===== src/rtl/debounce_sync.sv =====
// Synchronises a raw asynchronous level, qualifies it as stable for STABLE_CYCLES
// samples and emits a clean registered level. Edge pulses enabled by DEBOUNCE_SYNC_EDGE_EN.
module debounce_sync #(
  parameter int STABLE_CYCLES = 16,
  parameter int SYNC_STAGES   = 2
) (
  input  logic clk,
  input  logic rst,
  input  logic din,
  output logic dout,
  output logic busy,
  output logic rise,
  output logic fall
);

  localparam int CW = $clog2(STABLE_CYCLES);
  localparam logic [CW-1:0] CNT_MAX = CW'(STABLE_CYCLES - 1);

  typedef enum logic [1:0] {
    IDLE_LOW  = 2'd0,
    WAIT_HIGH = 2'd1,
    IDLE_HIGH = 2'd2,
    WAIT_LOW  = 2'd3
  } state_t;

  // state_q is the bindable view of the FSM for checkers.
  state_t                 state_q, state_d;
  logic [CW-1:0]          cnt_q, cnt_d;
  logic [SYNC_STAGES-1:0] sync_q, sync_d;
  logic                   dout_q, dout_d;
  logic                   busy_q, busy_d;
  logic                   s;

  assign sync_d = {sync_q[SYNC_STAGES-2:0], din};
  assign s      = sync_q[SYNC_STAGES-1];

  always_comb begin
    state_d = state_q;
    cnt_d   = cnt_q;
    case (state_q)
      IDLE_LOW: begin
        if (s) begin
          state_d = WAIT_HIGH;
          cnt_d   = CW'(1);
        end
      end
      WAIT_HIGH: begin
        if (!s) begin
          state_d = IDLE_LOW;
          cnt_d   = '0;
        end else if (cnt_q == CNT_MAX) begin
          state_d = IDLE_HIGH;
          cnt_d   = '0;
        end else begin
          cnt_d = cnt_q + 1'b1;
        end
      end
      IDLE_HIGH: begin
        if (!s) begin
          state_d = WAIT_LOW;
          cnt_d   = CW'(1);
        end
      end
      WAIT_LOW: begin
        if (s) begin
          state_d = IDLE_HIGH;
          cnt_d   = '0;
        end else if (cnt_q == CNT_MAX) begin
          state_d = IDLE_LOW;
          cnt_d   = '0;
        end else begin
          cnt_d = cnt_q + 1'b1;
        end
      end
      default: begin
        state_d = IDLE_LOW;
        cnt_d   = '0;
      end
    endcase
  end

  // Outputs are decoded from the next state so they register on the same edge as the FSM.
  always_comb begin
    dout_d = (state_d == IDLE_HIGH) || (state_d == WAIT_LOW);
    busy_d = (state_d == WAIT_HIGH) || (state_d == WAIT_LOW);
  end

  always_ff @(posedge clk or negedge rst) begin
    if (!rst) begin
      state_q <= IDLE_LOW;
      cnt_q   <= '0;
      sync_q  <= '0;
      dout_q  <= 1'b0;
      busy_q  <= 1'b0;
    end else begin
      state_q <= state_d;
      cnt_q   <= cnt_d;
      sync_q  <= sync_d;
      dout_q  <= dout_d;
      busy_q  <= busy_d;
    end
  end

  assign dout = dout_q;
  assign busy = busy_q;

`ifdef DEBOUNCE_SYNC_EDGE_EN
  logic rise_q, rise_d;
  logic fall_q, fall_d;

  always_comb begin
    rise_d = dout_d & ~dout_q;
    fall_d = ~dout_d & dout_q;
  end

  always_ff @(posedge clk or negedge rst) begin
    if (!rst) begin
      rise_q <= 1'b0;
      fall_q <= 1'b0;
    end else begin
      rise_q <= rise_d;
      fall_q <= fall_d;
    end
  end

  assign rise = rise_q;
  assign fall = fall_q;
`else
  assign rise = 1'b0;
  assign fall = 1'b0;
`endif

endmodule


===== config.mk =====
export PLATFORM = ihp-sg13g2
export DESIGN_NAME = debounce_sync
export DESIGN_NICKNAME = d
export VERILOG_FILES = /design/src/rtl/debounce_sync.sv
export SDC_FILE = /design/constraint.sdc
export NUM_CORES = 1
export LEC_CHECK = 0
export ABC_AREA = 1
export CAP_MARGIN = 5
export CORE_AREA = 20 20 83 86
export CTS_CLUSTER_DIAMETER = 50
export DETAILED_ROUTE_END_ITERATION = 7
export DIE_AREA = 0 0 103 106
export DONT_BUFFER_PORTS = 1
export GPL_ROUTABILITY_DRIVEN = 0
export GPL_TIMING_DRIVEN = 0
export SETUP_SLACK_MARGIN = 0.02
export SYNTH_ARGS = -nofsm -noshare
export SYNTH_HDL_FRONTEND = slang
export SYNTH_SLANG_ARGS = --single-unit

===== constraint.sdc =====
create_clock -name clk -period 0.8 [get_ports clk]
set_clock_uncertainty 0.1 [all_clocks]
set_input_delay 0.08 -clock clk [delete_from_list [all_inputs] [get_ports clk]]
set_output_delay 0.08 -clock clk [all_outputs]
set_load 0.01 [all_outputs]

==> results of run 1 <==
repair_timing:
item,4_1_cts,5_1_grt
gates resized for setup,5,4
hold buffers,2,0
endpoints found under the hold margin,9,0
setup buffers,1,3
endpoints found under the setup margin,6,6
pin swaps,2,4
gates cloned,0,0
sequential cells by signal (all words and copies together), names as in the netlist:
name / cells
sync_q: 2
dout: 1
state_q: 1
cnt_q: 4
metal layers:
metal | GRT usage (%) | vias up
Metal1 | - | 152
Metal2 | 2.80 | 99
Metal3 | 3.00 | 3
Metal4 | 0 | 0
Metal5 | 0 | -
where the power goes:
part	switching (mW)	internal, mW	total [mW]
registers	0.0136	0.565	0.579
logic	0.0324	0.0267	0.0591
clock network	0.0774	0.0739	0.151
total	0.123	0.666	0.789
placed cells by master, fill, tap and decap left out, drive strengths merged:
cell type and n:
buf 9, dfrbpq 8, dlygate4sd3 2, inv 4
nand2 13, nand3 3, nor2 3, nor3 1
o21ai 3, tielo 2, xnor2 2, xor2 1
cell families after synthesis:
kind of cell	share of synthesized area, %
other	1.09
AOI/OAI and AO/OA	4.09
and+or+nand+nor	24.0
buffers and inverters	5.45
DFF	58.9
xor gates and xnor gates	6.54
cell usage after synthesis:
| library cell | count | area [um^2] |
|---|---|---|
| buf_1 | 2 | 14.5 |
| dfrbpq_1 | 8 | 392 |
| inv_1 | 4 | 21.8 |
| nand2_1 | 12 | 87.1 |
| nand2_2 | 1 | 10.9 |
| nand3_1 | 3 | 27.2 |
| nor2_1 | 2 | 14.5 |
| nor2_2 | 1 | 10.9 |
| nor3_1 | 1 | 9.07 |
| o21ai_1 | 3 | 27.2 |
| tielo | 1 | 7.26 |
| xnor2_1 | 2 | 29.0 |
| xor2_1 | 1 | 14.5 |
area by class of cell:
| type | instances | area, um^2 |
|---|---|---|
| fill | 271 | 2980 |
| sequential | 8 | 399 |
| multi-input combinational | 26 | 249 |
| timing repair buffer | 6 | 61.7 |
| clock buffer | 3 | 27.2 |
| inverter | 4 | 23.6 |
| buffer | 2 | 14.5 |
| tie | 2 | 14.5 |
worst paths after layout:
path,from,to
worst max-delay path,dout,cnt_q[1]
worst min-delay path,sync_q[0],sync_q[1]
worst max register to register,dout,cnt_q[1]
worst min register to register,sync_q[0],sync_q[1]
max in group asynchronous,rst,cnt_q[0]
min in group asynchronous,rst,dout
through the flow:
stage,area (um^2),setup TNS (ns)
6_report,789,-0.112
5_1_grt,789,-0.430
3_5_place_dp,673,-0.452
2_1_floorplan,673,0
3_3_place_gp,673,-0.311
4_1_cts,757,-0.220
==> impl_metrics.csv, run 1 <==
group,metric,value,unit
logic_synthesis,ys.warnings.count,1,
power,ir_drop,0.00285,V
clocking,ctsLongestPathBuffers,2,
critical_path,cpPeakStageDelay,0.22,ns
routing,wl_metal4,10,um
routing,drc_errors,0,
hold_path,hold_class,"flip-flop to flip-flop",
critical_path,critPathRequiredTime,0.71,ns
finish,nets,56,
finish,drive_gt1_share,27.5,%
critical_path,cp_cell_sequence,"xnor2_1 > nand2_2 > o21ai_1",
sta,period_minus_slack,0.838,ns
routing,route.metal3.wl,490,um
routing,wl_metal2,514,um
floorplanning,io_pins,7,
critical_path,r2r_slack,-0.04,ns
clocking,cts.sinks,8,
logic_synthesis,ys_types,13,
global_route,track_usage,1.46,%
global_route,grt_start_max_net_pins,9,
sta,fmax,1.19,GHz
clocking,root_buffer,"buf_2",
critical_path,r2r_cells,3,
routing,avgRoutedWirePerCell,19.9,um
critical_path,crit_path_end_kind,"flip-flop",
job,drv_cap,0,
floorplanning,die_h,106,um
place,place_ws,-0.131,ns
floorplanning,die_area,10900,um^2
global_route,antenna_found_initial,0,
run_status,status,"complete, but fails checks",
finish,finish.utilization,20.9,%
clocking,cts_tree,"done",
routing,first_iter_violations,10,
critical_path,worstPathArrival,0.75,ns
logic_synthesis,syn_avg_cell_area,16.2,um^2
power,power.total,0.789,mW
sta,setup-violations-final,4,
power,pwr_density_cell,1000,nW/um^2
critical_path,crit_family,"flip-flops",
clocking,clkTransAtPathRegs,0.04,ns
place,placed_cells,42,
routing,highest_layer,"Metal4",
hold_path,worstHoldPathCells,0,
routing,routed_wl,1020,um
run_status,violations,"negative setup slack",
global_route,grt_pass1_vias,260,
floorplanning,start_util,17.6,%
clocking,cts-buffers-inserted,3,
logic_synthesis,ys_seq_area_share,58.9,%
floorplanning,tap-cell-count,0,
power,power.leakage,189,nW
finish,finalNonFillerCells,51,
critical_path,crit_cells,3,
routing,via_per_inst,4.98,
clocking,insertion_delay,0.15,ns
critical_path,worstPathMaxFanout,4,
floorplanning,core,3770,um^2
floorplanning,rows,16,
sta,rsz0062_at_grt,"true",
sta,fin_ws,-0.0382,ns
finish,syn_to_final_growth,18.5,%
sta,maxSlewHeadroom,91.4,%
routing,firstDrtPassIters,4,
sta,drv_fanout,0,
sta,worst_slew_pin_slew,0.216,ns
logic_synthesis,ys_ff_latch,8,
sta,slew_violations,0,
place,numPortBuffers,0,
critical_path,worstSetupPathType,"flip-flop to flip-flop",
critical_path,slowest_stage,"dfrbpq_2",
critical_path,critPathLaunchType,"flip-flop",
clocking,h-tree-depth,1,
logic_synthesis,syn-cell-area,666,um^2
routing,ant_nets,0,
critical_path,path_buf_inv,0,
place,dp_hpwl,747,um
global_route,grt-ovfl-total,0,
sta,hold_slack,0.0970,ns
global_route,grt_pass1_wl,1530,um
floorplanning,die_width,103,um
sta,fin_crit_sh,105,%
finish,n_antenna_cell,0,
routing,vias,254,
sta,hold_violations,0,
logic_synthesis,syn_inst,41,
Note: power is estimated with default switching activity, not from simulation.
==> run 2: changes to the inputs <==
Settings changed: PLACE_DENSITY_LB_ADDON set to 0.1.
Clock period 0.8 ns to 1 ns, I/O delays scaled along.
==> impl_metrics.csv, run 2 (synthesis gave the netlist of run 1 again) <==
group,metric,value,unit
run_status,status,"complete, no violations",
sta,fin_crit_sh,90.1,%
critical_path,r2r_start,"dout",
clocking,insertion_delay,0.15,ns
critical_path,worstPathArrival,0.83,ns
floorplanning,rows,16,
critical_path,crit_start,"dout",
finish,finish.utilization,19.8,%
critical_path,slowest_stage,"dfrbpq_1",
routing,drc_errors,0,
clocking,clkTransAtPathRegs,0.05,ns
sta,hold_slack,0.102,ns
hold_path,hold_class,"flip-flop to flip-flop",
clocking,h-tree-depth,1,
floorplanning,io_pins,7,
sta,rsz0062_at_grt,"false",
clocking,cts.sinks,8,
finish,top_register,"cnt_q",
critical_path,crit_path_end_kind,"flip-flop",
floorplanning,tap-cell-count,0,
critical_path,crit_cells,4,
global_route,grtUsagemetal2,2.53,%
sta,slew_violations,0,
sta,fmax,1.11,GHz
routing,wl_metal4,0,um
clocking,cts_tree,"done",
floorplanning,start_util,17.6,%
power,power.total,0.625,mW
critical_path,r2r_slack,0.1,ns
critical_path,worstSetupPathType,"flip-flop to flip-flop",
critical_path,cp_cell_sequence,"xnor2_1 > nor2_2 > nand2_1 > o21ai_1",
routing,firstDrtPassIters,2,
critical_path,crit_end,"cnt_q[1]",
sta,tns,0,ns
place,placed_cells,42,
routing,avgRoutedWirePerCell,21.2,um
power,ir_drop,0.00571,V
finish,mostFrequentLayoutCells,"nand2_1 (12), dfrbpq_1 (8), inv_1 (4), buf_1 (4)",
global_route,grt-ovfl-total,0,
critical_path,crit_family,"flip-flops",
sta,setup-violations-final,0,
floorplanning,die_area,10900,um^2
critical_path,critPathRequiredTime,0.92,ns
global_route,antenna_found_initial,0,
critical_path,reg2reg_to,"cnt_q[1]",
critical_path,path_buf_inv,0,
routing,wl_metal2,474,um
sta,maxSlewHeadroom,89.8,%
clocking,ctsLongestPathBuffers,2,
job,drv_cap,0,
global_route,grt_start_max_net_pins,9,
global_route,track_usage,1.48,%
routing,first_iter_violations,10,
place,dp_hpwl,827,um
finish,largest_reg_flops,4,
routing,routed_wl,1040,um
sta,period_minus_slack,0.901,ns
finish,n_antenna_cell,0,
finish,final_common_cell,"nand2_1",
power,pwr_density_cell,837,nW/um^2
place,numPortBuffers,0,
finish,syn_to_final_growth,12.3,%
global_route,grt_pass1_vias,293,
routing,route.metal3.wl,563,um
finish,drive_gt1_share,10.2,%
global_route,busiest_layer,"Metal3",
clocking,root_buffer,"buf_2",
critical_path,cpPeakStageDelay,0.24,ns
finish,reg_top3,"cnt_q (4), sync_q (2)",
global_route,use_metal4,0,%
sta,drv_fanout,0,
global_route,use_metal3,3.26,%
power,power.leakage,188,nW
clocking,post_cts_resized,0,
routing,vias,257,
critical_path,worstPathMaxFanout,5,
global_route,grt_pass1_wl,1650,um
floorplanning,core,3770,um^2
critical_path,critPathLaunchType,"flip-flop",
finish,nets,54,
critical_path,r2r_cells,4,
floorplanning,die_h,106,um
sta,hold_violations,0,
finish,finalNonFillerCells,49,
floorplanning,die_width,103,um
sta,worst_slew_pin_slew,0.255,ns
clocking,cts-buffers-inserted,3,
routing,ant_nets,0,
hold_path,worstHoldStart,"sync_q[0]",
routing,via_per_inst,5.24,
==> run 2: changes by cell type in the layout (fill, tap and decap cells not counted), moves of 2 or more <==
cell and delta:
buf_1 -2, nand2_2 -2, nand2_1 +2, dfrbpq_1 +4, dfrbpq_2 -4
==> run 2: how the worst min path moves through the flow <==
stage | to | slack, ns | depth (start not counted)
floorplan | sync_q[0] | 0.03 | 0
finish | sync_q[1] | 0.10 | 0
global route | sync_q[1] | 0.11 | 0
detailed placement | sync_q[0] | 0.03 | 0
global placement | sync_q[0] | 0.03 | 0
CTS | sync_q[1] | 0.10 | 0
==> run 2: routing by layer <==
metal | part of all wire, % | up-vias
Metal1 | - | 147
Metal3 | 54 | 0
Metal2 | 46 | 110
Metal4 | 0 | 0
Metal5 | 0 | -
==> run 2: stage by stage <==
stage,setup slack (ns),instance area (um^2)
finish,0.0992,748
global route,0.0203,748
CTS,0.0555,733
detailed placement,0.0723,673
global placement,0.0708,673
floorplan,0.222,673
==> run 2: worst reg2reg max path, stage delays in order, from the launching register on <==
cell	delay (ns)
dfrbpq_1	0.24
xnor2_1	0.20
nor2_2	0.12
nand2_1	0.07
o21ai_1	0.04
==> run 2: power breakdown <==
part | switching [mW] | internal [mW]
Clock | 0.0680 | 0.0593
Combinational | 0.0204 | 0.0172
Sequential | 0.0122 | 0.448
==> run 2: repair_timing <==
action | 4_1_cts | 5_1_grt
setup buffers | 0 | 2
endpoints found under the setup margin | 0 | 1
endpoints found under the hold margin | 9 | 0
hold buffers | 2 | 0
==> run 2: area by class of cell <==
| cell class | count | area [um^2] |
|---|---|---|
| fillers | 281 | 3030 |
| flip-flops and latches | 8 | 392 |
| multi-input cells | 26 | 230 |
| repair buffers | 4 | 47.2 |
| clock buffers | 3 | 27.2 |
| inverters | 4 | 21.8 |
| plain buffers | 2 | 14.5 |
| tie cells | 2 | 14.5 |
